===== src/rtl/cmd_frame_ctrl.sv =====
// -----------------------------------------------------------------------------
// cmd_frame_ctrl
//   Command-frame controller (REF_CLK domain). Consumes synchronized UART-RX
//   bytes, parses multi-byte command frames, issues register-file writes and
//   reads, launches ALU operations and returns read data / ALU results to the
//   TX FIFO one byte at a time.
//
//   Frames (first byte decoded in IDLE):
//     0xAA addr data     register write
//     0xBB addr          register read, result byte sent to TX
//     0xCC A B fun       write A->RF[0], B->RF[1], start ALU, send 2 result bytes
//     0xDD fun           start ALU on current RF[0]/RF[1], send 2 result bytes
//     other              CMD_ERR pulse
//
// Ports:
//   CLK, RST          clock, asynchronous active-low reset
//   RX_P_DATA/RX_D_VLD  received byte and its one-cycle valid
//   RF_RD_DATA/RF_RD_VLD  register-file read response
//   ALU_OUT/ALU_OUT_VLD   ALU result response
//   FIFO_FULL           TX FIFO back-pressure
//   RF_ADDR, RF_WR_EN, RF_RD_EN, RF_WR_DATA   register-file request
//   ALU_EN, ALU_FUN, CLK_GATE_EN              ALU request / clock gate
//   TX_P_DATA, TX_D_VLD                       byte to TX FIFO
//   CMD_ERR                                   one-cycle error pulse
//
// All outputs are registered: each output flop loads the value decided by the
// same next-state logic that advances the FSM.
// -----------------------------------------------------------------------------
module cmd_frame_ctrl #(
    parameter int DATA_WIDTH     = 8,
    parameter int ADDR_WIDTH     = 4,
    parameter int ALU_FUN_WIDTH  = 4,
    parameter int TIMEOUT_CYCLES = 255
) (
    input  logic                      CLK,
    input  logic                      RST,
    input  logic [DATA_WIDTH-1:0]     RX_P_DATA,
    input  logic                      RX_D_VLD,
    input  logic [DATA_WIDTH-1:0]     RF_RD_DATA,
    input  logic                      RF_RD_VLD,
    input  logic [2*DATA_WIDTH-1:0]   ALU_OUT,
    input  logic                      ALU_OUT_VLD,
    input  logic                      FIFO_FULL,
    output logic [ADDR_WIDTH-1:0]     RF_ADDR,
    output logic                      RF_WR_EN,
    output logic                      RF_RD_EN,
    output logic [DATA_WIDTH-1:0]     RF_WR_DATA,
    output logic                      ALU_EN,
    output logic [ALU_FUN_WIDTH-1:0]  ALU_FUN,
    output logic                      CLK_GATE_EN,
    output logic [DATA_WIDTH-1:0]     TX_P_DATA,
    output logic                      TX_D_VLD,
    output logic                      CMD_ERR
);

    // ------------------------------------------------------------------
    // Constants
    // ------------------------------------------------------------------
    localparam int CNT_W = (TIMEOUT_CYCLES < 2) ? 1 : $clog2(TIMEOUT_CYCLES + 1);

    // The wait expires on the edge where the counter would reach
    // TIMEOUT_CYCLES, so CMD_ERR lands exactly TIMEOUT_CYCLES cycles after
    // entry to the wait state.
    localparam logic [CNT_W-1:0] CNT_LAST = CNT_W'(TIMEOUT_CYCLES - 1);

    localparam logic [DATA_WIDTH-1:0] CMD_WR     = DATA_WIDTH'(8'hAA);
    localparam logic [DATA_WIDTH-1:0] CMD_RD     = DATA_WIDTH'(8'hBB);
    localparam logic [DATA_WIDTH-1:0] CMD_ALU_OP = DATA_WIDTH'(8'hCC);
    localparam logic [DATA_WIDTH-1:0] CMD_ALU_NO = DATA_WIDTH'(8'hDD);

    localparam logic [ADDR_WIDTH-1:0] ADDR_OP_A = '0;
    localparam logic [ADDR_WIDTH-1:0] ADDR_OP_B = ADDR_WIDTH'(1);

    localparam logic [3:0] IDLE     = 4'd0;
    localparam logic [3:0] WR_ADDR  = 4'd1;
    localparam logic [3:0] WR_DATA  = 4'd2;
    localparam logic [3:0] RD_ADDR  = 4'd3;
    localparam logic [3:0] RD_WAIT  = 4'd4;
    localparam logic [3:0] ALU_A    = 4'd5;
    localparam logic [3:0] ALU_B    = 4'd6;
    localparam logic [3:0] ALU_FN   = 4'd7;
    localparam logic [3:0] ALU_WAIT = 4'd8;
    localparam logic [3:0] TX_RD    = 4'd9;
    localparam logic [3:0] TX_LSB   = 4'd10;
    localparam logic [3:0] TX_MSB   = 4'd11;

    // ------------------------------------------------------------------
    // State and datapath registers
    // ------------------------------------------------------------------
    logic [3:0]                state_q,       state_d;
    logic [CNT_W-1:0]          cnt_q,         cnt_d;
    logic [ADDR_WIDTH-1:0]     wr_addr_q,     wr_addr_d;
    logic [DATA_WIDTH-1:0]     rd_byte_q,     rd_byte_d;
    logic [2*DATA_WIDTH-1:0]   alu_res_q,     alu_res_d;

    // Output registers
    logic [ADDR_WIDTH-1:0]     rf_addr_q,     rf_addr_d;
    logic                      rf_wr_en_q,    rf_wr_en_d;
    logic                      rf_rd_en_q,    rf_rd_en_d;
    logic [DATA_WIDTH-1:0]     rf_wr_data_q,  rf_wr_data_d;
    logic                      alu_en_q,      alu_en_d;
    logic [ALU_FUN_WIDTH-1:0]  alu_fun_q,     alu_fun_d;
    logic                      clk_gate_en_q, clk_gate_en_d;
    logic [DATA_WIDTH-1:0]     tx_p_data_q,   tx_p_data_d;
    logic                      tx_d_vld_q,    tx_d_vld_d;
    logic                      cmd_err_q,     cmd_err_d;

    // ------------------------------------------------------------------
    // Next-state / next-output logic
    // ------------------------------------------------------------------
    always_comb begin
        state_d      = state_q;
        cnt_d        = cnt_q;
        wr_addr_d    = wr_addr_q;
        rd_byte_d    = rd_byte_q;
        alu_res_d    = alu_res_q;

        // Data-type outputs hold their last value; strobes default low.
        rf_addr_d    = rf_addr_q;
        rf_wr_data_d = rf_wr_data_q;
        alu_fun_d    = alu_fun_q;
        tx_p_data_d  = tx_p_data_q;
        rf_wr_en_d   = 1'b0;
        rf_rd_en_d   = 1'b0;
        alu_en_d     = 1'b0;
        tx_d_vld_d   = 1'b0;
        cmd_err_d    = 1'b0;

        case (state_q)
            IDLE: begin
                if (RX_D_VLD) begin
                    case (RX_P_DATA)
                        CMD_WR:     state_d = WR_ADDR;
                        CMD_RD:     state_d = RD_ADDR;
                        CMD_ALU_OP: state_d = ALU_A;
                        CMD_ALU_NO: state_d = ALU_FN;
                        default:    cmd_err_d = 1'b1;
                    endcase
                end
            end

            WR_ADDR: begin
                if (RX_D_VLD) begin
                    wr_addr_d = RX_P_DATA[ADDR_WIDTH-1:0];
                    state_d   = WR_DATA;
                end
            end

            WR_DATA: begin
                if (RX_D_VLD) begin
                    rf_wr_en_d   = 1'b1;
                    rf_addr_d    = wr_addr_q;
                    rf_wr_data_d = RX_P_DATA;
                    state_d      = IDLE;
                end
            end

            RD_ADDR: begin
                if (RX_D_VLD) begin
                    rf_rd_en_d = 1'b1;
                    rf_addr_d  = RX_P_DATA[ADDR_WIDTH-1:0];
                    cnt_d      = '0;
                    state_d    = RD_WAIT;
                end
            end

            // RX bytes arriving here are dropped silently. A response in the
            // expiry cycle takes priority over the timeout.
            RD_WAIT: begin
                if (RF_RD_VLD) begin
                    rd_byte_d = RF_RD_DATA;
                    state_d   = TX_RD;
                end else if (cnt_q == CNT_LAST) begin
                    cmd_err_d = 1'b1;
                    state_d   = IDLE;
                end else begin
                    cnt_d = cnt_q + CNT_W'(1);
                end
            end

            ALU_A: begin
                if (RX_D_VLD) begin
                    rf_wr_en_d   = 1'b1;
                    rf_addr_d    = ADDR_OP_A;
                    rf_wr_data_d = RX_P_DATA;
                    state_d      = ALU_B;
                end
            end

            ALU_B: begin
                if (RX_D_VLD) begin
                    rf_wr_en_d   = 1'b1;
                    rf_addr_d    = ADDR_OP_B;
                    rf_wr_data_d = RX_P_DATA;
                    state_d      = ALU_FN;
                end
            end

            ALU_FN: begin
                if (RX_D_VLD) begin
                    alu_en_d  = 1'b1;
                    alu_fun_d = RX_P_DATA[ALU_FUN_WIDTH-1:0];
                    cnt_d     = '0;
                    state_d   = ALU_WAIT;
                end
            end

            ALU_WAIT: begin
                if (ALU_OUT_VLD) begin
                    alu_res_d = ALU_OUT;
                    state_d   = TX_LSB;
                end else if (cnt_q == CNT_LAST) begin
                    cmd_err_d = 1'b1;
                    state_d   = IDLE;
                end else begin
                    cnt_d = cnt_q + CNT_W'(1);
                end
            end

            // TX states advance only on a cycle the FIFO can accept, so each
            // byte is written exactly once.
            TX_RD: begin
                if (!FIFO_FULL) begin
                    tx_d_vld_d  = 1'b1;
                    tx_p_data_d = rd_byte_q;
                    state_d     = IDLE;
                end
            end

            TX_LSB: begin
                if (!FIFO_FULL) begin
                    tx_d_vld_d  = 1'b1;
                    tx_p_data_d = alu_res_q[DATA_WIDTH-1:0];
                    state_d     = TX_MSB;
                end
            end

            TX_MSB: begin
                if (!FIFO_FULL) begin
                    tx_d_vld_d  = 1'b1;
                    tx_p_data_d = alu_res_q[2*DATA_WIDTH-1:DATA_WIDTH];
                    state_d     = IDLE;
                end
            end

            default: state_d = IDLE;
        endcase

        // Registered from the next state so the gate tracks ALU_FN/ALU_WAIT
        // cycle-for-cycle with the state register.
        clk_gate_en_d = (state_d == ALU_FN) || (state_d == ALU_WAIT);
    end

    // ------------------------------------------------------------------
    // Registers
    // ------------------------------------------------------------------
    always_ff @(posedge CLK or negedge RST) begin
        if (!RST) begin
            state_q       <= IDLE;
            cnt_q         <= '0;
            wr_addr_q     <= '0;
            rd_byte_q     <= '0;
            alu_res_q     <= '0;
            rf_addr_q     <= '0;
            rf_wr_en_q    <= 1'b0;
            rf_rd_en_q    <= 1'b0;
            rf_wr_data_q  <= '0;
            alu_en_q      <= 1'b0;
            alu_fun_q     <= '0;
            clk_gate_en_q <= 1'b0;
            tx_p_data_q   <= '0;
            tx_d_vld_q    <= 1'b0;
            cmd_err_q     <= 1'b0;
        end else begin
            state_q       <= state_d;
            cnt_q         <= cnt_d;
            wr_addr_q     <= wr_addr_d;
            rd_byte_q     <= rd_byte_d;
            alu_res_q     <= alu_res_d;
            rf_addr_q     <= rf_addr_d;
            rf_wr_en_q    <= rf_wr_en_d;
            rf_rd_en_q    <= rf_rd_en_d;
            rf_wr_data_q  <= rf_wr_data_d;
            alu_en_q      <= alu_en_d;
            alu_fun_q     <= alu_fun_d;
            clk_gate_en_q <= clk_gate_en_d;
            tx_p_data_q   <= tx_p_data_d;
            tx_d_vld_q    <= tx_d_vld_d;
            cmd_err_q     <= cmd_err_d;
        end
    end

    assign RF_ADDR     = rf_addr_q;
    assign RF_WR_EN    = rf_wr_en_q;
    assign RF_RD_EN    = rf_rd_en_q;
    assign RF_WR_DATA  = rf_wr_data_q;
    assign ALU_EN      = alu_en_q;
    assign ALU_FUN     = alu_fun_q;
    assign CLK_GATE_EN = clk_gate_en_q;
    assign TX_P_DATA   = tx_p_data_q;
    assign TX_D_VLD    = tx_d_vld_q;
    assign CMD_ERR     = cmd_err_q;

endmodule

===== config.mk =====
export PLATFORM = asap7
export DESIGN_NAME = cmd_frame_ctrl
export DESIGN_NICKNAME = d
export VERILOG_FILES = /design/src/rtl/cmd_frame_ctrl.sv
export SDC_FILE = /design/constraint.sdc
export NUM_CORES = 1
export LEC_CHECK = 0
export ABC_CLOCK_PERIOD_IN_PS = 620
export BUFFER_PORTS_ARGS = -buffer_cell BUFx2_ASAP7_75t_R
export CORE_MARGIN = 1
export CORE_UTILIZATION = 35
export CORNER = WC
export CTS_CLUSTER_DIAMETER = 50
export DETAILED_ROUTE_END_ITERATION = 12
export PLACE_DENSITY_LB_ADDON = 0.15
export SLEW_MARGIN = 20
export SYNTH_ARGS = -nofsm -noshare
export SYNTH_HDL_FRONTEND = slang
export SYNTH_SLANG_ARGS = --single-unit

===== constraint.sdc =====
# times in ps, capacitances in fF
create_clock -name CLK -period 620 [get_ports CLK]
set_input_delay 62 -clock CLK [delete_from_list [all_inputs] [get_ports CLK]]
set_output_delay 62 -clock CLK [all_outputs]
set_load 5 [all_outputs]

==> results of run 1 <==
==> metrics by stage <==
stage / power [W] / cells / setup WS, ps
3_5_place_dp: 0.000451 / 584 / 60.6
5_1_grt: 0.000552 / 630 / 43.0
4_1_cts: 0.000532 / 625 / 60.9
3_3_place_gp: 0.000450 / 584 / 71.1
2_1_floorplan: 0.000406 / 440 / 91.6
6_report: 0.000530 / 630 / 60.9
==> worst max-delay path by stage <==
stage / end / slack, ps / startpoint / depth (start not counted)
detailed placement: cnt_q[7] / 61 / cnt_q[4] / 6
global route: cnt_q[7] / 43 / cnt_q[4] / 6
CTS: cnt_q[7] / 61 / cnt_q[4] / 6
finish: cnt_q[7] / 61 / cnt_q[4] / 6
floorplan: cnt_q[4] / 92 / cnt_q[3] / 9
global placement: cnt_q[7] / 71 / cnt_q[4] / 6
==> sequential cells by signal, summed over array words and instances (netlist names) <==
signal       count
state_q          4
rd_byte_q        8
CMD_ERR          1
TX_D_VLD         1
TX_P_DATA        8
ALU_FUN          4
RF_ADDR          4
ALU_EN           1
alu_res_q       16
RF_RD_EN         1
CLK_GATE_EN      1
wr_addr_q        4
RF_WR_EN         1
RF_WR_DATA       8
cnt_q            8
==> per-layer routing <==
layer	share of wire	vias up
M5	0.055	0
M6	0	0
M7	0	-
M2	0.44	2099
M1	-	1500
M4	0.072	55
M3	0.44	214
==> Yosys cell counts <==
library cell | n | area, um2
OA211x2 | 11 | 1.28
XNOR2x2 | 2 | 0.321
AO32x1 | 4 | 0.467
BUFx3 | 3 | 0.262
AOI221x1 | 1 | 0.204
AND4x1 | 5 | 0.510
OR5x1 | 1 | 0.117
AO31x2 | 1 | 0.233
XOR2x2 | 2 | 0.321
OAI22x1 | 1 | 0.146
NAND2x1 | 23 | 2.01
NAND3x1 | 1 | 0.160
AO221x1 | 4 | 0.583
AND3x1 | 10 | 0.875
TIEHIx1 | 1 | 0.0437
OA22x2 | 4 | 0.583
BUFx4f | 1 | 0.117
AO21x1 | 40 | 3.50
BUFx2 | 16 | 1.17
OR2x2 | 9 | 0.787
OAI21x1 | 5 | 0.583
OA21x2 | 18 | 1.84
AO22x1 | 1 | 0.131
INVx1 | 55 | 2.41
AOI211x1 | 1 | 0.175
AND5x1 | 4 | 0.467
AOI21x1 | 11 | 1.28
OR3x1 | 5 | 0.437
AND2x2 | 21 | 1.84
OR4x1 | 11 | 1.12
BUFx6f | 1 | 0.146
DFFASRHQNx1 | 70 | 26.5
NOR2x1 | 28 | 2.45
==> worst max-delay path, delay by kind of cell (launching register included) <==
kind               cells  cell delay (ps)
DFF                    1              116
AOI/OAI and AO/OA      1               64
and+or+nand+nor        5              354
==> cell type report <==
| cell class | count | share of cell area |
|---|---|---|
| clock inverters | 3 | 0.00413 |
| multi-input cells | 224 | 0.334 |
| inverters | 55 | 0.0359 |
| flip-flops and latches | 70 | 0.396 |
| repair buffers | 105 | 0.120 |
| well taps | 90 | 0.0391 |
| clock buffers | 13 | 0.0250 |
| tie cells | 70 | 0.0457 |
==> placed cells by master (no fill, tap or decap), types with 10 or more instances in the layout <==
master	count
OA211x2	11
NAND2x1	23
AOI21x1	11
AO21x1	40
DFFASRHQNx1	70
OR4x1	11
AND2x2	21
NOR2x1	28
TIEHIx1	70
AND3x1	10
INVx1	55
OA21x2	18
BUFx2	101
==> power groups by stage <==
stage | registers (W) | clock network (W) | logic (W)
2_1_floorplan | 0.000198 | 0 | 0.000208
3_3_place_gp | 0.000204 | 0 | 0.000246
3_5_place_dp | 0.000204 | 0 | 0.000246
4_1_cts | 0.000201 | 0.0000809 | 0.000250
5_1_grt | 0.000204 | 0.0000839 | 0.000264
6_report | 0.000201 | 0.0000792 | 0.000249
==> cells by family after synthesis <==
logic type | count (synthesis) | share of synthesized area
AO/OA/AOI/OAI | 102 | 0.207
XOR/XNOR | 4 | 0.0121
buffers and inverters | 76 | 0.0772
flip-flops | 70 | 0.500
other | 1 | 0.000824
AND/OR/NAND/NOR | 118 | 0.203
==> out/metrics.cfg, run 1 <==
[run_status]
status=finished, final reports clean

[final_layout]
multi_input_area_um2=22.4
seq_area_um2=26.5
insertedDiodeCount=0
fin_area_um2=67.1
fin_util=0.450
layout-area-overhead-vs-synth_pct=26.3
fin_nets=573
drive_gt1_frac=0.350
fill_cells=777

[grt]
use_m2=0.165
grt_max_degree=50
grt_pass1_vias=3599
use_m3=0.115
grt_usage=0.0663
grt_use_m4=0.0138
grt-ovfl-total=0
grt_pass1_wl_um=1760
busiest_layer=M2

[timing]
whs_ps=4.80
grt_setup_unrepaired=no
fin_tns_setup_ps=0
period_needed_ps=559
slew_violations=0
finalHoldViolCount=0
fin_crit_sh=0.902
worstMarginPinSlew_ps=223
slew_headroom=0.302
setup_viol=0
timing.fmax_ghz=1.79
fin_skew_ps=5.75

[setup_path]
critical_path_required_ps=687
rr_worst_depth=6
path_cells=OR4x1 -> OR5x1 -> AO32x1 -> NAND3x1 -> OR3x1 -> AND3x1
r2r-end=cnt_q[7]
reg2reg_slack_ps=61
r2r-start=cnt_q[4]
worstPathMaxFanout=11
max_stage_delay_ps=116
path_class=reg -> reg
crit_arrival_ps=626
cp_slowest_cell=DFFASRHQNx1
endpoint_kind=register
start_kind=register

[synthesis]
syn_area_um2=53.1
synthCells=371
ys_seq_elements=70
yosysSeqAreaShare=0.500
syn_avg_cell_area_um2=0.143
yosysUniqueCellTypes=33
yosys_warnings=1

[drt]
dr.pass1.iters=4
finalWirelength_um=1070
route.m3.wl_um=468
drt_iter0_markers=98
m4_length_um=77
m2Wirelength_um=468
postRouteAntennaNets=0
via_count=3868
vias_per_cell=6.14
avgRoutedWirePerCell_um=1.70
route.detailed.drc=0

[clock_network]
clockBufferDepth=2
numCtsBuffers=9
clock_latency_ps=91
ctsResizeCount=0
cts_setup_buffers=0
cts_root_buffer=BUFx4
path_clk_slew_ps=36
cts_tree=built
holdBufCountCts=25
cts.sinks=70
htree_levels=3

[run]
drv_cap=0

[die]
coreArea_um2=149
die_h_um=14.3
die_w_um=14.3
num_io_pins=68
start_util=0.357
dieArea_um2=205
rows=45

[power_and_ir_drop]
p_int_w=0.000330
switching_share=0.376
switching_power_w=0.000199
p_per_area_mw_per_mm2=7900
ir_drop_uv=1550
p_clk_frac=0.149
seqPwrFrac=0.380
combPwrFrac=0.471
p_leak_nw=617

[place]
place_congestion=0.568
placed_cell_area_um2=62.5
dp_hpwl_um=786
port_buffers=67

[min_path]
min_path_type=in -> async

(Power assumes the default switching activity.)
==> inputs of run 2 (changes only) <==
ABC_AREA = 1   (was default)
CAP_MARGIN = 20   (was default)
==> out/metrics.cfg, run 2 <==
[die]
coreArea_um2=164
dieArea_um2=226
num_io_pins=68
start_util=0.361
rows=47
die_w_um=15.0
die_h_um=15.0

[synthesis]
yosysTopAreaCell=DFFASRHQNx1
syn_area_um2=59.4
synth.most_common_cell=INVx1
synthCells=432
ys_seq_elements=70
synth_common_cells=INVx1 (73), DFFASRHQNx1 (70), NOR2x1 (55)
async_flop_share=1.00
synth_ff_type=DFFASRHQNx1
synth_area_leaders=DFFASRHQNx1 (45%), NOR2x1 (8.1%), AO21x1 (5.9%)
yosysSeqAreaShare=0.447
yosysUniqueCellTypes=33
yosys_warnings=1
syn_avg_cell_area_um2=0.137
synth_top_area_frac=0.447

[clock_network]
htree_levels=3
holdBufCountCts=15
clock_latency_ps=93
path_clk_slew_ps=33
ctsResizeCount=0
cts_tree=built
numCtsBuffers=9
cts_root_buffer=BUFx4
cts.sinks=70
cts_setup_buffers=0
clockBufferDepth=2

[power_and_ir_drop]
ir_drop_uv=1580
total_power_w=0.000513
p_per_area_mw_per_mm2=7090
p_leak_nw=682

[final_layout]
layout-area-overhead-vs-synth_pct=21.9
drive_gt1_frac=0.281
largest_register_ffs=16
fin_util=0.440
fin_nets=628
final_common_cell=BUFx2
insertedDiodeCount=0
layout_common_cells=BUFx2 (89), INVx1 (73), DFFASRHQNx1 (70), TIEHIx1 (70), NOR2x1 (55)
fill_cells=868
top_register=alu_res_q

[grt]
grt-ovfl-total=0
grt_usage=0.0669
busiest_layer=M2
grt_use_m4=0.0219
grt_max_degree=39
use_m2=0.159
use_m3=0.121
grt_pass1_vias=3761
grt_pass1_wl_um=1910

[setup_path]
worstPathMaxFanout=28
crit_arrival_ps=610
endpoint_kind=register
critical_path_required_ps=683
path_class=reg -> reg
start_kind=register

[timing]
timing.fmax_ghz=1.83
grt_setup_unrepaired=no
fin_tns_setup_ps=0
worstMarginPinSlew_ps=188
slew_headroom=0.412
period_needed_ps=547
setup_viol=0
fin_crit_sh=0.882
finalHoldViolCount=0
slew_violations=0
fin_skew_ps=6.27

[run]
drv_cap=0

[drt]
drt_iter0_markers=83
via_count=4043
route.detailed.drc=0
dr.pass1.iters=4
finalWirelength_um=1180
avgRoutedWirePerCell_um=1.72
vias_per_cell=5.87
postRouteAntennaNets=0

[place]
port_buffers=67
place_congestion=0.575
dp_hpwl_um=932

[min_path]
min_path_type=in -> reg

[run_status]
status=finished, final reports clean

## run 2: final cells by class
type                       count  area, um2  area share
clock buffer                  14       1.69      0.0234
clock inverter                 2      0.160     0.00222
inverter                      82       3.76      0.0520
multi-input combinational    267       27.8       0.384
sequential                    70       26.5       0.367
tap                           94       2.74      0.0379
tie                           70       3.06      0.0423
timing repair buffer          90       6.59      0.0911
## run 2: cell families after synthesis
logic type | after synthesis | share of synthesized area
compound gates | 99 | 0.178
xor+xnor | 4 | 0.0108
buf+inv | 94 | 0.0837
flops | 70 | 0.447
other cells | 1 | 0.000737
simple gates | 164 | 0.280
## run 2: path summary, 6_finish.rpt
kind                                   start            to  slack, ps  depth (start not counted)
min in group asynchronous                RST  rd_byte_q[3]         14                          2
max in group asynchronous                RST      cnt_q[5]        444                          3
worst min-delay path            RX_P_DATA[3]    ALU_FUN[3]          7                          2
worst min register to register  TX_P_DATA[6]  TX_P_DATA[6]         84                          1
worst max-delay path              state_q[3]  alu_res_q[4]         73                          6
worst max register to register    state_q[3]  alu_res_q[4]         73                          6
## run 2: metal layers
layer	wire length, um	vias to the layer above
M7	0	-
M4	94	42
M3	539	187
M2	505	2202
M5	45	0
M6	0	0
M1	-	1612
## run 2: report_power, final
group	internal, W	switching [W]
combinational	0.000101	0.000156
clock	0.0000396	0.0000360
sequential	0.000153	0.0000283
total	0.000293	0.000220
## run 2: critical path: stages, from the launching register on
cell and delay, ps:
DFFASRHQNx1 154, NOR2x2 86, NAND2x2 46, INVx3 30
NAND2x2 28, BUFx2 101, OA21x2 63
## run 2: metrics by stage
stage | setup WS [ps] | cell area, um2 | hold WS, ps | std cells
after floorplan | 169 | 62.4 | 33.8 | 501
after global placement | 95.0 | 69.2 | 83.1 | 655
after detailed placement | 83.4 | 69.2 | 83.3 | 655
after CTS | 79.0 | 72.1 | 0.691 | 686
after global routing | 53.9 | 72.4 | 0.720 | 689
final | 72.9 | 72.4 | 6.94 | 689
==> inputs of run 3 (changes only) <==
CELL_PAD_IN_SITES_DETAIL_PLACEMENT = 1   (was default)
CELL_PAD_IN_SITES_GLOBAL_PLACEMENT = 1   (was default)
==> out/metrics.cfg, run 3 (synthesis gave the netlist of run 2 again) <==
[setup_path]
crit_buf_inv=2
worstPathMaxFanout=28
critical_path_required_ps=682
crit_top_cell=NAND2x2
cp_slowest_cell=DFFASRHQNx1
max_stage_delay_ps=153
path_cells=NOR2x2 -> NAND2x2 -> INVx3 -> NAND2x2 -> BUFx2 -> OA21x2
crit_arrival_ps=608
cp_top_family=simple AND/OR/NAND/NOR gates
path_class=reg -> reg
start_kind=register
endpoint_kind=register

[clock_network]
clock_latency_ps=92
htree_levels=3
cts_setup_buffers=0
numCtsBuffers=9
cts_tree=built
clockBufferDepth=2
cts_root_buffer=BUFx4
cts.sinks=70
path_clk_slew_ps=34

[timing]
fin_tns_setup_ps=0
finalHoldViolCount=0
slew_violations=0
timing.fmax_ghz=1.83
fin_skew_ps=6.24
worstMarginPinSlew_ps=214
fin_crit_sh=0.880
grt_setup_unrepaired=no
slew_headroom=0.330
setup_viol=0
period_needed_ps=546

[drt]
via_count=4176
postRouteAntennaNets=0
route.detailed.drc=0
drt_iter0_markers=52
m2Wirelength_um=565
route.m3.wl_um=613
finalWirelength_um=1310
avgRoutedWirePerCell_um=1.90
vias_per_cell=6.08
dr.pass1.iters=3
m4_length_um=69

[final_layout]
fin_area_um2=72.2
fin_nets=626
largest_register_ffs=16
insertedDiodeCount=0
fill_cells=1123
top_register=alu_res_q
final_common_cell=BUFx2
layout-area-overhead-vs-synth_pct=21.5
drive_gt1_frac=0.278
layout_common_cells=BUFx2 (88), INVx1 (73), DFFASRHQNx1 (70), TIEHIx1 (70), NOR2x1 (55)

[die]
num_io_pins=68
dieArea_um2=226
start_util=0.361
die_h_um=15.0
coreArea_um2=164
rows=47
die_w_um=15.0

[power_and_ir_drop]
switching_share=0.432
p_clk_frac=0.146
seqPwrFrac=0.355
p_int_w=0.000291
ir_drop_uv=1380
switching_power_w=0.000222
p_per_area_mw_per_mm2=7120
combPwrFrac=0.499
p_leak_nw=679
total_power_w=0.000514

[place]
dp_hpwl_um=999
place_congestion=0.543
placed_cell_area_um2=69.1
port_buffers=67

[grt]
grt-ovfl-total=0
use_m2=0.172
use_m3=0.141
grt_pass1_wl_um=2070
grt_usage=0.0732
busiest_layer=M2
grt_use_m4=0.0165
grt_max_degree=44
grt_pass1_vias=4065

[min_path]
min_path_type=in -> async

[run_status]
status=finished, final reports clean

[run]
drv_cap=0

-- run 3: cell count changes in the layout (fill, tap and decap cells not counted) --
cell | before | now
INVx3 | 4 | 5
BUFx10 | 0 | 2
BUFx2 | 89 | 88
BUFx8 | 4 | 1
INVx4 | 1 | 0
-- run 3: layout make-up --
cell class                 instances  area, um2  area share
inverter                          82       3.76      0.0521
clock buffer                      14       1.65      0.0228
tie                               70       3.06      0.0424
tap                               94       2.74      0.0380
multi-input combinational        267       27.8       0.386
timing repair buffer              88       6.44      0.0893
sequential                        70       26.5       0.368
clock inverter                     2      0.146     0.00202
-- run 3: final timing paths --
check / end / from / depth (start not counted) / slack (ps)
worst min register to register: TX_P_DATA[1] / TX_P_DATA[1] / 1 / 82
worst max register to register: alu_res_q[1] / state_q[3] / 6 / 74
min in group CLK: ALU_FUN[3] / RX_P_DATA[3] / 2 / 10
worst min-delay path: cnt_q[3] / RST / 1 / 2
max in group asynchronous: ALU_EN / RST / 2 / 454
worst max-delay path: alu_res_q[1] / state_q[3] / 6 / 74
-- run 3: per-layer routing --
metal | up-vias | share of wire
M7 | - | 0
M2 | 2344 | 0.43
M4 | 55 | 0.053
M5 | 0 | 0.045
M6 | 0 | 0
M3 | 169 | 0.47
M1 | 1608 | -
-- run 3: worst register-to-register path, stage by stage, from the launching register on --
cell,delay [ps]
DFFASRHQNx1,153
NOR2x2,87
NAND2x2,47
INVx3,30
NAND2x2,28
BUFx2,105
OA21x2,67
-- run 3: stage by stage --
step,std cells,utilization,hold WS [ps],worst slack [ps]
after floorplan,501,-,33.8,169
after CTS,685,0.438,0.965,75.4
after detailed placement,654,0.420,84.3,79.9
after global routing,687,0.439,1.38,58.0
after global placement,654,0.420,83.1,86.8
final,687,0.439,2.06,74.4
-- run 3: what timing repair did --
action                                 CTS  global route
hold buffers                            15             2
endpoints found under the hold margin   15             2
resized for setup                        0             0
-- run 3: power groups by stage --
stage                      Clock, W  Combinational, W  Sequential (W)
final                     0.0000751          0.000257        0.000182
after global routing      0.0000800          0.000271        0.000185
after CTS                 0.0000770          0.000258        0.000183
after detailed placement          0          0.000256        0.000185
after global placement            0          0.000253        0.000185
after floorplan                   0          0.000224        0.000177
